File: config.mk
export PLATFORM = asap7
export DESIGN_NAME = i2c_reg_target
export DESIGN_NICKNAME = d
export VERILOG_FILES = /design/src/rtl/i2c_reg_target.sv
export SDC_FILE = /design/constraint.sdc
export NUM_CORES = 1
export LEC_CHECK = 0
export BUFFER_PORTS_ARGS = -buffer_cell BUFx2_ASAP7_75t_R
export CAP_MARGIN = 30
export CELL_PAD_IN_SITES_DETAIL_PLACEMENT = 1
export CELL_PAD_IN_SITES_GLOBAL_PLACEMENT = 1
export CORE_ASPECT_RATIO = 1.1
export CORE_MARGIN = 1.5
export CORE_UTILIZATION = 51
export CORNER = TC
export CTS_CLUSTER_DIAMETER = 30
export CTS_CLUSTER_SIZE = 28
export DETAILED_ROUTE_END_ITERATION = 7
export GPL_ROUTABILITY_DRIVEN = 1
export GPL_TIMING_DRIVEN = 0
export PLACE_DENSITY_LB_ADDON = 0.1
export RECOVER_POWER = 50
export SYNTH_ARGS = -nofsm -noshare
export SYNTH_HDL_FRONTEND = slang
export SYNTH_SLANG_ARGS = --single-unit
File: constraint.sdc
# times in ps, capacitances in fF
create_clock -name clk_clk -period 1370 [get_ports clk_clk]
set_input_delay 137 -clock clk_clk [delete_from_list [all_inputs] [get_ports clk_clk]]
set_output_delay 137 -clock clk_clk [all_outputs]
set_load 5 [all_outputs]
File: src/rtl/i2c_reg_target.sv
`timescale 1ns/1ps
// i2c_reg_target
//   I2C target holding a bank of 8-bit registers that the CPU's bit-banged
//   master reads and writes. SCL/SDA are sampled on clk_clk; SDA is driven
//   open-drain through sda_oe. Transfers: [addr+W][ptr][data...] writes at
//   the pointer with auto-increment; [addr+R][data...] reads from it.
//
//   Ports
//     clk_clk      system clock, at least 16x the SCL rate
//     reset_reset  asynchronous active-high reset
//     scl_i/sda_i  raw pad levels (asynchronous)
//     sda_oe       1 = pull SDA low, 0 = release
//     regs_flat    register bank, register k at bits [8k+7:8k]
//     wr_strobe    one-cycle pulse per data byte written
//     wr_index     register written while wr_strobe=1
//     busy         high from an address-matched START until STOP
//
//   Build option: define I2C_GLITCH_FILTER_EN to add a 3-tap majority filter
//   behind each synchronizer (suppresses 1-cycle pulses, +2 cycles latency).
module i2c_reg_target #(
    parameter logic [6:0]            DEV_ADDR = 7'h18,
    parameter int                    NUM_REGS = 16,
    parameter logic [8*NUM_REGS-1:0] REG_INIT = {NUM_REGS{8'h00}}
) (
    input  logic                        clk_clk,
    input  logic                        reset_reset,
    input  logic                        scl_i,
    input  logic                        sda_i,
    output logic                        sda_oe,
    output logic [8*NUM_REGS-1:0]       regs_flat,
    output logic                        wr_strobe,
    output logic [$clog2(NUM_REGS)-1:0] wr_index,
    output logic                        busy
);
    localparam int PW = $clog2(NUM_REGS);

    typedef enum logic [3:0] {
        S_IDLE, S_ADDR, S_ADDR_ACK, S_PTR, S_PTR_ACK,
        S_WDATA, S_WDATA_ACK, S_RDATA, S_RACK
    } state_t;

    // ---------------- input conditioning ----------------
    logic [1:0] scl_sync, sda_sync;
    logic       scl, sda, scl_d, sda_d;

    // NOTE: clocked state uses non-blocking assignments so every flop samples
    // pre-edge values regardless of statement order.
    always_ff @(posedge clk_clk or posedge reset_reset) begin
        if (reset_reset) begin
            scl_sync <= 2'b11;
            sda_sync <= 2'b11;
        end else begin
            scl_sync <= {scl_sync[0], scl_i};
            sda_sync <= {sda_sync[0], sda_i};
        end
    end

`ifdef I2C_GLITCH_FILTER_EN
    logic [1:0] scl_taps, sda_taps;
    logic       scl_filt, sda_filt;

    function automatic logic maj3(input logic a, input logic b, input logic c);
        return (a & b) | (a & c) | (b & c);
    endfunction

    // A level must be present in two of three consecutive samples to pass.
    always_ff @(posedge clk_clk or posedge reset_reset) begin
        if (reset_reset) begin
            scl_taps <= 2'b11;
            sda_taps <= 2'b11;
            scl_filt <= 1'b1;
            sda_filt <= 1'b1;
        end else begin
            scl_taps <= {scl_taps[0], scl_sync[1]};
            sda_taps <= {sda_taps[0], sda_sync[1]};
            scl_filt <= maj3(scl_sync[1], scl_taps[0], scl_taps[1]);
            sda_filt <= maj3(sda_sync[1], sda_taps[0], sda_taps[1]);
        end
    end

    assign scl = scl_filt;
    assign sda = sda_filt;
`else
    assign scl = scl_sync[1];
    assign sda = sda_sync[1];
`endif

    always_ff @(posedge clk_clk or posedge reset_reset) begin
        if (reset_reset) begin
            scl_d <= 1'b1;
            sda_d <= 1'b1;
        end else begin
            scl_d <= scl;
            sda_d <= sda;
        end
    end

    logic scl_rise, scl_fall, start_det, stop_det;
    assign scl_rise  =  scl & ~scl_d;
    assign scl_fall  = ~scl &  scl_d;
    assign start_det =  scl &  scl_d &  sda_d & ~sda;
    assign stop_det  =  scl &  scl_d & ~sda_d &  sda;

    // ---------------- register bank ----------------
    logic [7:0]    regs [NUM_REGS];
    logic [7:0]    wr_data;
    logic [PW-1:0] ptr;
    logic [7:0]    rd_byte;

    // NOTE: the bank is reset like any other state because REG_INIT defines
    // its power-up contents; it is small enough to live in flops.
    always_ff @(posedge clk_clk or posedge reset_reset) begin
        if (reset_reset) begin
            for (int k = 0; k < NUM_REGS; k++) regs[k] <= REG_INIT[8*k +: 8];
        end else if (wr_strobe) begin
            regs[wr_index] <= wr_data;
        end
    end

    always_comb begin
        for (int k = 0; k < NUM_REGS; k++) regs_flat[8*k +: 8] = regs[k];
    end

    assign rd_byte = regs[ptr];

    // ---------------- protocol FSM ----------------
    state_t        state, state_next;
    logic [7:0]    shift, shift_next;
    logic [3:0]    cnt, cnt_next;
    logic [PW-1:0] ptr_next, wr_index_next;
    logic [7:0]    wr_data_next;
    logic          rw, rw_next, ack_ok, ack_ok_next;
    logic          oe_next, busy_next, wr_strobe_next;

    always_ff @(posedge clk_clk or posedge reset_reset) begin
        if (reset_reset) begin
            state     <= S_IDLE;
            shift     <= 8'h00;
            cnt       <= 4'd0;
            ptr       <= '0;
            rw        <= 1'b0;
            ack_ok    <= 1'b0;
            sda_oe    <= 1'b0;
            busy      <= 1'b0;
            wr_strobe <= 1'b0;
            wr_index  <= '0;
            wr_data   <= 8'h00;
        end else begin
            state     <= state_next;
            shift     <= shift_next;
            cnt       <= cnt_next;
            ptr       <= ptr_next;
            rw        <= rw_next;
            ack_ok    <= ack_ok_next;
            sda_oe    <= oe_next;
            busy      <= busy_next;
            wr_strobe <= wr_strobe_next;
            wr_index  <= wr_index_next;
            wr_data   <= wr_data_next;
        end
    end

    // Bytes complete on the SCL fall after the 8th rise, so every sda_oe
    // change lands in the cycle after a detected falling edge.
    always_comb begin
        // NOTE: every output gets a default first; a path that skips an
        // assignment would otherwise infer a latch.
        state_next     = state;
        shift_next     = shift;
        cnt_next       = cnt;
        ptr_next       = ptr;
        rw_next        = rw;
        ack_ok_next    = ack_ok;
        oe_next        = sda_oe;
        busy_next      = busy;
        wr_strobe_next = 1'b0;
        wr_index_next  = wr_index;
        wr_data_next   = wr_data;

        if (stop_det) begin
            state_next = S_IDLE;
            busy_next  = 1'b0;
            oe_next    = 1'b0;
            cnt_next   = 4'd0;
        end else if (start_det) begin
            state_next = S_ADDR;
            oe_next    = 1'b0;
            cnt_next   = 4'd0;
        end else begin
            case (state)
                S_ADDR, S_PTR, S_WDATA: begin
                    if (scl_rise) begin
                        shift_next = {shift[6:0], sda};
                        cnt_next   = cnt + 4'd1;
                    end else if (scl_fall && cnt == 4'd8) begin
                        cnt_next = 4'd0;
                        case (state)
                            S_ADDR: begin
                                if (shift[7:1] == DEV_ADDR) begin
                                    state_next = S_ADDR_ACK;
                                    oe_next    = 1'b1;
                                    busy_next  = 1'b1;
                                    rw_next    = shift[0];
                                end else begin
                                    state_next = S_IDLE;
                                end
                            end
                            S_PTR: begin
                                ptr_next   = shift[PW-1:0];
                                state_next = S_PTR_ACK;
                                oe_next    = 1'b1;
                            end
                            default: begin
                                wr_strobe_next = 1'b1;
                                wr_index_next  = ptr;
                                wr_data_next   = shift;
                                ptr_next       = ptr + 1'b1;
                                state_next     = S_WDATA_ACK;
                                oe_next        = 1'b1;
                            end
                        endcase
                    end
                end
                S_ADDR_ACK: begin
                    if (scl_fall) begin
                        cnt_next = 4'd0;
                        if (rw) begin
                            state_next = S_RDATA;
                            shift_next = rd_byte;
                            oe_next    = ~rd_byte[7];
                        end else begin
                            state_next = S_PTR;
                            oe_next    = 1'b0;
                        end
                    end
                end
                S_PTR_ACK, S_WDATA_ACK: begin
                    if (scl_fall) begin
                        state_next = S_WDATA;
                        oe_next    = 1'b0;
                        cnt_next   = 4'd0;
                    end
                end
                S_RDATA: begin
                    if (scl_rise) begin
                        cnt_next = cnt + 4'd1;
                    end else if (scl_fall) begin
                        if (cnt == 4'd8) begin
                            state_next = S_RACK;
                            oe_next    = 1'b0;
                            ptr_next   = ptr + 1'b1;
                            cnt_next   = 4'd0;
                        end else begin
                            shift_next = {shift[6:0], 1'b0};
                            oe_next    = ~shift[6];
                        end
                    end
                end
                S_RACK: begin
                    // Master's ACK is sampled on the rise; acted on at the fall.
                    if (scl_rise) begin
                        ack_ok_next = ~sda;
                    end else if (scl_fall) begin
                        if (ack_ok) begin
                            state_next = S_RDATA;
                            shift_next = rd_byte;
                            oe_next    = ~rd_byte[7];
                        end else begin
                            state_next = S_IDLE;
                        end
                    end
                end
                default: ;
            endcase
        end
    end
endmodule

### After elaboration in Yosys (flattened, before gate mapping)

Index checks and enable logic that the tools add are counted.

* multiply operators: 0
* equality and inequality tests: 40
* reductions and logical operators: 23
* shifts and indexed selects: 0
* bitwise logic cells: 19
* add/subtract/negate cells: 2
* divide/modulo/power cells: 0
* magnitude comparators: 3
* multiplexer cells: 76

Operator list (number)
* $bwmux 128: 1
* $mux 4: 24
* $mux 8: 12
* $ne 4x4->1 const B: 10
* $bmux 8 s4: 1
* $demux 8 s4: 1
* $pmux 8 s4: 1
* $mux 1: 27
* $ne 2x2->1 const B: 13
* $pmux 4 s2: 3
* $ne 5x5->1 const B: 4
* $pmux 4 s5: 1
* $eq 4x3->1 const B: 4
* $pmux 4 s3: 1
* $reduce_and 12->1: 1
* $reduce_and 6->1: 2
* $reduce_and 11->1: 1
* $ge 5x5->1 const B: 2
* $not 1->1: 10
* $not 4->5: 2
* $reduce_and 10->1: 1
* $reduce_bool 2->1: 5
* $reduce_and 9->1: 1
* $add 4x1->4 const B: 2
* 20 further kinds: 33

* bits in writable memories: 0
* register bits: 171
* input bits: 4
* ROM bits: 0
* memories kept: 0
* bits in latches: 0
* output and inout port bits: 135

### Longest topological paths before layout

Gate-level depths: netlist (run 1).

* word-level depth: 11
* depth in mapped cells: 9
* mapped depth without buffers: 6

### Least setup slack after synthesis (run 1)

No wires, ideal clock.

* path kind: reg2reg
* from: register state[0]
* to: register sda_oe
* required time: 1351.0 ps
* setup slack: 1064.5 ps
* cell stages (with the launch flop): 8
* arrival: 286.5 ps
* cell sequence: DFFASRHQNx1 -> INVx1 -> AND2x2 -> AND3x2 -> AO221x1 -> BUFx3 -> AND3x1 -> AO22x2

* word-level cells in the longest chain between the ends: 7
* elaborated cells on any way between the ends: 28
* classes of those cells: eq/ne: 18; mux: 6; reduce/logical: 4

RTL lines
* from (decl): RTL line 127 `state_t state, state_next;`
* from (signal assigned): RTL line 149 `state <= state_next;`
* $eq 4x1->1: RTL line 190, 197
* $mux 1: RTL line 197 `case (state)`
* $mux 1: RTL line 195 `end else if (scl_fall && cnt == 4'd8) begin`
* $mux 1: RTL line 192 `if (scl_rise) begin`
* $pmux 1 s5: RTL line 190 `case (state)`
* $mux 1: RTL line 185 `end else if (start_det) begin`
* $mux 1: RTL line 180 `if (stop_det) begin`
* to (signal assigned): RTL line 155 `sda_oe <= oe_next;`
* to (decl): RTL line 29 `output logic sda_oe,`

Parallel ways exist; a longest one is shown, timed or not. The select of a mux whose other input is x is not followed.
A chain may end at the register's enable or synchronous reset.

==> results of run 1 <==
power by group through the flow:
stage / registers [mW] / clock network, mW / logic [mW]
finish: 0.0989 / 0.129 / 0.0737
global route: 0.0992 / 0.134 / 0.0770
CTS: 0.0991 / 0.129 / 0.0747
detailed placement: 0.101 / 0 / 0.0745
global placement: 0.101 / 0 / 0.0727
floorplan: 0.101 / 0 / 0.0657
cell type report:
class,count,area [µm²],share of cell area [%]
buffer,77,6.33,3.80
clock buffer,25,4.65,2.79
clock inverter,7,0.627,0.376
inverter,165,7.28,4.37
multi-input combinational,627,61.5,36.9
sequential,171,64.8,38.9
tap,126,3.67,2.20
tie,171,7.48,4.49
timing repair buffer,141,10.3,6.17
cells in the final DEF, fill, tap and decap left out, drive strengths merged, types with 2 or more instances in the layout:
cell	n
AND2	21
AND3	29
AND4	4
AND5	5
AO21	28
AO22	11
AO221	4
AO31	2
AO32	3
AOI21	13
AOI22	2
BUF	243
DFFASRHQN	171
INV	172
NAND2	213
NOR2	17
NOR3	2
OA21	150
OA211	55
OAI21	9
OR2	3
OR3	48
OR4	6
TIEHI	171
worst register-to-register path, stage delays in order (launching register included):
cell and delay [ps]:
DFFASRHQNx1 85, INVx1 42, AND2x2 37, AND3x1 44, AO221x1 36, BUFx3 29
AND3x1 29, AO22x2 21
logic make-up (layout without fill, tap and decap cells):
logic type | Yosys count | count (layout) | synth area share, %
AND/OR/NAND/NOR | 348 | 348 | 22.3
AO/OA/AOI/OAI | 277 | 277 | 21.4
XOR/XNOR | 2 | 2 | 0.229
flip-flops | 171 | 171 | 46.3
buffers and inverters | 242 | 415 | 9.75
other | 1 | 171 | 0.0312
metal layers:
| layer | global-route usage, % | share of wire, % | vias up |
|---|---|---|---|
| M1 | - | - | 3854 |
| M4 | 3.99 | 13 | 110 |
| M3 | 26.6 | 51 | 834 |
| M7 | 0 | 0 | - |
| M6 | 0 | 0 | 0 |
| M2 | 29.0 | 34 | 6435 |
| M5 | 2.11 | 2.0 | 0 |
sequential cells by signal, indices dropped and copies added (netlist names):
register and flops:
ack_ok 1, busy 1, cnt 4, ptr 4, regs_flat 128, rw 1
scl_d 1, scl_sync 2, sda_d 1, sda_oe 1, sda_sync 2, shift 8
state 4, wr_data 8, wr_index 4, wr_strobe 1
how the worst min path moves through the flow:
stage                              to  depth (start not counted)   startpoint
after floorplan           scl_sync[1]                          1  scl_sync[0]
after global placement    sda_sync[1]                          1  sda_sync[0]
after detailed placement  scl_sync[1]                          1  scl_sync[0]
after CTS                 sda_sync[1]                          1  sda_sync[0]
after global routing      sda_sync[0]                          1        sda_i
final                     sda_sync[1]                          1  sda_sync[0]
stage by stage:
step	cells	power [mW]
floorplan	1211	0.166
global placement	1475	0.174
detailed placement	1478	0.176
CTS	1510	0.303
global route	1510	0.310
finish	1510	0.302
==> run_results.csv, run 1 <==
group,metric,value,unit
run_status,outcome,"finished with violations",
run_status,violations,"max-slew violations",
global_routing,grt_pass1_vias,10100,
clock_network,clk_latency,88,ps
detailed_routing,wirelength_m2,1380,µm
setup_path,worstSetupStartpoint,"reset_reset",
timing,setup_viol,0,
final_layout,layout-drive-gt1-share,36.1,%
setup_path,crit_chain,"BUFx2 -> INVx1 -> BUFx2 -> BUFx2",
timing,finalWorstSetupSlack,833,ps
setup_path,crit_top_cell,"BUFx2",
timing,rsz0062_at_grt,"false",
placement,io_buffers,138,
pwr,irDropWorstVdd,1.55,mV
timing,final.setup.tns,0,ps
detailed_routing,m3_length,2040,µm
placement,place_ws,1043,ps
die,die_x,18.8,µm
clock_network,clk_pin_slew,17,ps
setup_path,r2r_cells,7,
clock_network,postCtsSetupRepairBufs,0,
final_layout,fin_nets,1375,
synthesis,syn_area,140,µm²
detailed_routing,wl_m4,507,µm
detailed_routing,wirelength,4000,µm
synthesis,synth_commonest_cells,"NAND2x1, DFFASRHQNx1, INVx1",
synthesis,ys_seq_area_share,46.3,%
synthesis,synthTopCellsByArea,"DFFASRHQNx1, NAND2x1, OA21x2",
detailed_routing,wire_per_inst,2.65,µm
setup_path,path_buf_inv,4,
die,row_count,63,
setup_path,cp_slowest_stage_delay,132,ps
clock_network,cts_hold_buf,0,
synthesis,synth_ff_type,"DFFASRHQNx1",
final_layout,final_core_util,62.1,%
detailed_routing,drtIter0Drc,291,
final_layout,finalInstanceArea,167,µm²
die,ios,139,
timing,holdWs,44.4,ps
pwr,sw_frac_of_total,35.1,%
setup_path,start_kind,"primary input",
clock_network,cts_tree,"built",
die,die_area,383,µm²
setup_path,critPathMaxFanout,57,
setup_path,cp.required,1417,ps
setup_path,r2r-start,"state[0]",
pwr,internal_power,196,µW
clock_network,htreeDepth,4,
synthesis,synthArstFlopShare,100,%
detailed_routing,detail_route.first_pass.iterations,4,
pwr,power_switching,106,µW
placement,gp_congestion,0.585,
timing,period_share,39.2,%
pwr,p_comb_share,24.4,%
synthesis,synth_top_cell_area_share,46.3,%
final_layout,area_growth,18.9,%
detailed_routing,viasPerCell,7.44,
die,start_util,52.2,%
synthesis,ys_types,38,
pwr,powerDensity,1810,mW/mm²
die,core_area,268,µm²
global_routing,grt_max_degree,58,
timing,min_period,537,ps
setup_path,crit_family,"buffers and inverters",
worst_hold_path,min_path_type,"flop to flop",
timing,fmax,1860,MHz
timing,worstMarginPinSlew,325,ps
setup_path,path_class,"primary input to asynchronous set/reset pin",
global_routing,gr-total-overflow,0,
pwr,p_leak,153,nW
pwr,clock_power_share,42.8,%
pwr,pwr-share-seq,32.8,%
timing,skew,6.99,ps
clock_network,clockBufferDepth,2,
timing,hold_viol,0,
detailed_routing,drc_errors,0,
timing,slew_headroom,-1.41,%
setup_path,worst_setup_path_end_kind,"asynchronous set/reset pin",
timing,slew_viol_final,38,
clock_network,clock_sinks,171,
placement,dpl.hpwl,3000,µm
run,drv_cap,0,
setup_path,worst_path_max_delay_cell,"BUFx2",
global_routing,grt_usage,12.6,%
detailed_routing,drtAntennaViolNets,0,
synthesis,avgSynthCellArea,0.135,µm²
setup_path,cp.arrival,584,ps
placement,placed_area,163,µm²
synthesis,yosysWarnings,1,
synthesis,yosysMostFrequentCell,"NAND2x1",
clock_network,cts-root-buf,"BUFx4",
clock_network,cts_buffers,17,
synthesis,yosys_register_bits,171,
global_routing,grt_pass1_wl,5890,µm
clock_network,cts_repair_resize_count,0,
setup_path,r2r_slack,1032,ps
detailed_routing,via_count,11200,
final_layout,n_antenna_cell,0,
setup_path,worstSetupEndpoint,"sda_sync[0]",
synthesis,yosysTopAreaCell,"DFFASRHQNx1",
setup_path,reg2reg_to,"sda_oe",
final_layout,nFillCells,2147,
synthesis,syn_inst,1041,
setup_path,crit_cells,4,
die,dieHeight,20.4,µm
Note: power is estimated with default switching activity, not from simulation.
==> inputs of run 2 (changes only) <==
--- a/config.mk
+++ b/config.mk
@@ -5,13 +5,14 @@
 export SDC_FILE = /design/constraint.sdc
 export NUM_CORES = 1
 export LEC_CHECK = 0
+export ABC_AREA = 1
 export BUFFER_PORTS_ARGS = -buffer_cell BUFx2_ASAP7_75t_R
 export CAP_MARGIN = 30
 export CELL_PAD_IN_SITES_DETAIL_PLACEMENT = 1
 export CELL_PAD_IN_SITES_GLOBAL_PLACEMENT = 1
 export CORE_ASPECT_RATIO = 1.1
 export CORE_MARGIN = 1.5
-export CORE_UTILIZATION = 51
+export CORE_UTILIZATION = 43
 export CORNER = TC
 export CTS_CLUSTER_DIAMETER = 30
 export CTS_CLUSTER_SIZE = 28
==> constraint.sdc (replaced) <==
# times in ps, capacitances in fF
create_clock -name clk_clk -period 450 [get_ports clk_clk]
set_input_delay 45 -clock clk_clk [delete_from_list [all_inputs] [get_ports clk_clk]]
set_output_delay 45 -clock clk_clk [all_outputs]
set_load 5 [all_outputs]
==> run 2 against run 1 <==
Against the previous run: non-clock buffer count stayed put; the flow still finishes with violations (max-slew violations); power grew to 3.0 times the previous value; clock skew down 0.099 ps; wire length increased by 4.7%; critical path type unchanged; setup slack got worse by 740 ps.
==> run_results.csv, run 2 <==
group,metric,value,unit
pwr,power_switching,356,µW
detailed_routing,wirelength_m2,1600,µm
global_routing,gr-total-overflow,0,
global_routing,grt_max_degree,68,
clock_network,cts_repair_resize_count,0,
timing,final.setup.tns,0,ps
synthesis,synth_compound_area_share,23.3,%
placement,placed_cells,1538,
timing,slew_headroom,-33.6,%
timing,rsz0062_at_grt,"false",
run,drv_cap,0,
final_layout,layout_commonest_cell,"NOR2x1",
setup_path,critPathMaxFanout,67,
setup_path,cp.arrival,459,ps
die,core_area,330,µm²
synthesis,synth_comb_area_leader,"compound AO/OA/AOI/OAI gates",
detailed_routing,wirelength,4190,µm
timing,finalWorstSetupSlack,93.6,ps
timing,slew_viol_final,47,
synthesis,yosysWarnings,1,
clock_network,cts_buffers,17,
final_layout,layout-drive-gt1-share,23.3,%
die,row_count,70,
clock_network,cts_tree,"built",
synthesis,yosysTopAreaCell,"DFFASRHQNx1",
synthesis,synthTopCellsByArea,"DFFASRHQNx1, NOR2x1, AO21x1",
run_status,violations,"max-slew violations",
final_layout,largest_reg_flops,128,
final_layout,n_antenna_cell,0,
synthesis,yosys_register_bits,171,
clock_network,clk_pin_slew,18,ps
timing,skew,6.90,ps
timing,holdWs,9.29,ps
pwr,pwr-share-seq,33.4,%
worst_hold_path,hold_path_depth,4,
detailed_routing,wire_per_inst,2.66,µm
synthesis,synth_commonest_cells,"NOR2x1, INVx1, DFFASRHQNx1",
final_layout,fin_nets,1429,
die,start_util,43.8,%
die,die_area,455,µm²
pwr,internal_power,540,µW
pwr,irDropWorstVdd,2.46,mV
detailed_routing,m3_length,2040,µm
placement,place_ws,111,ps
final_layout,layout_common_cells,"NOR2x1, INVx1, BUFx2, DFFASRHQNx1, TIEHIx1",
detailed_routing,drtIter0Drc,262,
synthesis,synthArstFlopShare,100,%
final_layout,instances_no_fill,1576,
clock_network,clk_latency,88,ps
detailed_routing,drc_errors,0,
synthesis,synth_simple_gate_area_share,21.3,%
synthesis,synth_ff_type,"DFFASRHQNx1",
die,die_x,20.5,µm
timing,setup_viol,0,
timing,hold_viol,0,
timing,period_share,79.2,%
setup_path,start_kind,"primary input",
global_routing,grt_pass1_vias,10000,
setup_path,worst_setup_path_end_kind,"asynchronous set/reset pin",
timing,fmax,2810,MHz
clock_network,cts-root-buf,"BUFx4",
synthesis,synth_xor_area_share,0.333,%
placement,io_buffers,138,
clock_network,clock_sinks,171,
synthesis,ys_types,34,
die,ios,139,
run_status,outcome,"finished with violations",
worst_hold_path,min_path_type,"primary input to flop",
clock_network,clockBufferDepth,2,
detailed_routing,wl_m4,466,µm
detailed_routing,detail_route.first_pass.iterations,4,
clock_network,htreeDepth,4,
synthesis,yosysMostFrequentCell,"NOR2x1",
synthesis,synth_adder_area_share,0,%
placement,dpl.hpwl,3180,µm
pwr,p_leak,146,nW
setup_path,cp.required,553,ps
clock_network,postCtsSetupRepairBufs,0,
synthesis,syn_inst,1088,
synthesis,synth_top_cell_area_share,44.9,%
pwr,powerDensity,5200,mW/mm²
detailed_routing,via_count,11200,
timing,worstMarginPinSlew,428,ps
pwr,power,896,µW
pwr,sw_frac_of_total,39.7,%
setup_path,r2r_cells,8,
placement,gp_congestion,0.599,
pwr,clock_power_share,40.1,%
setup_path,path_class,"primary input to asynchronous set/reset pin",
synthesis,avgSynthCellArea,0.133,µm²
timing,min_period,356,ps
global_routing,grt_pass1_wl,6150,µm
global_routing,grt_usage,11.2,%
die,dieHeight,22.2,µm
synthesis,ys_seq_area_share,44.9,%
final_layout,area_growth,19.3,%
synthesis,syn_area,144,µm²
detailed_routing,drtAntennaViolNets,0,
pwr,p_comb_share,26.5,%
detailed_routing,viasPerCell,7.08,
==> run 2: kinds of logic (layout without fill, tap and decap cells) <==
kind of cell | count (synthesis) | in the layout
compound gates | 326 | 326
flops | 171 | 171
buf+inv | 262 | 440
other cells | 1 | 171
xor+xnor | 3 | 3
simple gates | 325 | 325
==> run 2: final cells by class <==
cell class	instances	area [µm²]
repair buffers	148	11.5
clock inverters	9	1.02
flip-flops and latches	171	64.8
tie cells	171	7.48
multi-input cells	654	64.9
well taps	140	4.08
inverters	192	8.62
plain buffers	70	6.11
clock buffers	21	3.79
fillers	2391	157
==> run 2: power by group through the flow <==
stage          Combinational [mW]  Clock, mW  Sequential [mW]
2_1_floorplan               0.211          0            0.303
3_3_place_gp                0.232          0            0.306
3_5_place_dp                0.237          0            0.306
4_1_cts                     0.239      0.362            0.299
5_1_grt                     0.252      0.375            0.300
6_report                    0.238      0.359            0.299
==> run 2: through the flow <==
step	utilization, %	area, µm²
after floorplan	-	152
after global placement	50.4	166
after detailed placement	50.7	167
after CTS	52.3	172
after global routing	52.3	172
final	52.3	172
==> run 2: final timing paths <==
kind	slack [ps]	to	from
min in group asynchronous	101	regs_flat[31]	reset_reset
max in group clk_clk	113	sda_oe	ptr[2]
worst max-delay path	94	regs_flat[80]	reset_reset
worst max register to register	113	sda_oe	ptr[2]
worst min-delay path	9	sda_sync[0]	sda_i
worst min register to register	47	sda_sync[1]	sda_sync[0]
==> run 2: repair_timing <==
item	in CTS	in global routing
hold endpoints to repair	47	0
setup endpoints to repair	0	0
hold buffers	8	0
==> run 2: layer usage <==
metal / vias to the layer above / GRT usage [%] / part of all wire, %
M5: 0 / 1.81 / 1.9
M2: 6402 / 27.1 / 38
M6: 0 / 0 / 0
M7: - / 0 / 0
M1: 3920 / - / -
M4: 83 / 3.12 / 11
M3: 751 / 22.9 / 49
==> run 2: worst max-delay path, stage by stage <==
cell,delay (ps)
BUFx2,15
BUFx2,17
BUFx2,17
INVx1,178
BUFx24,89
BUFx24,42
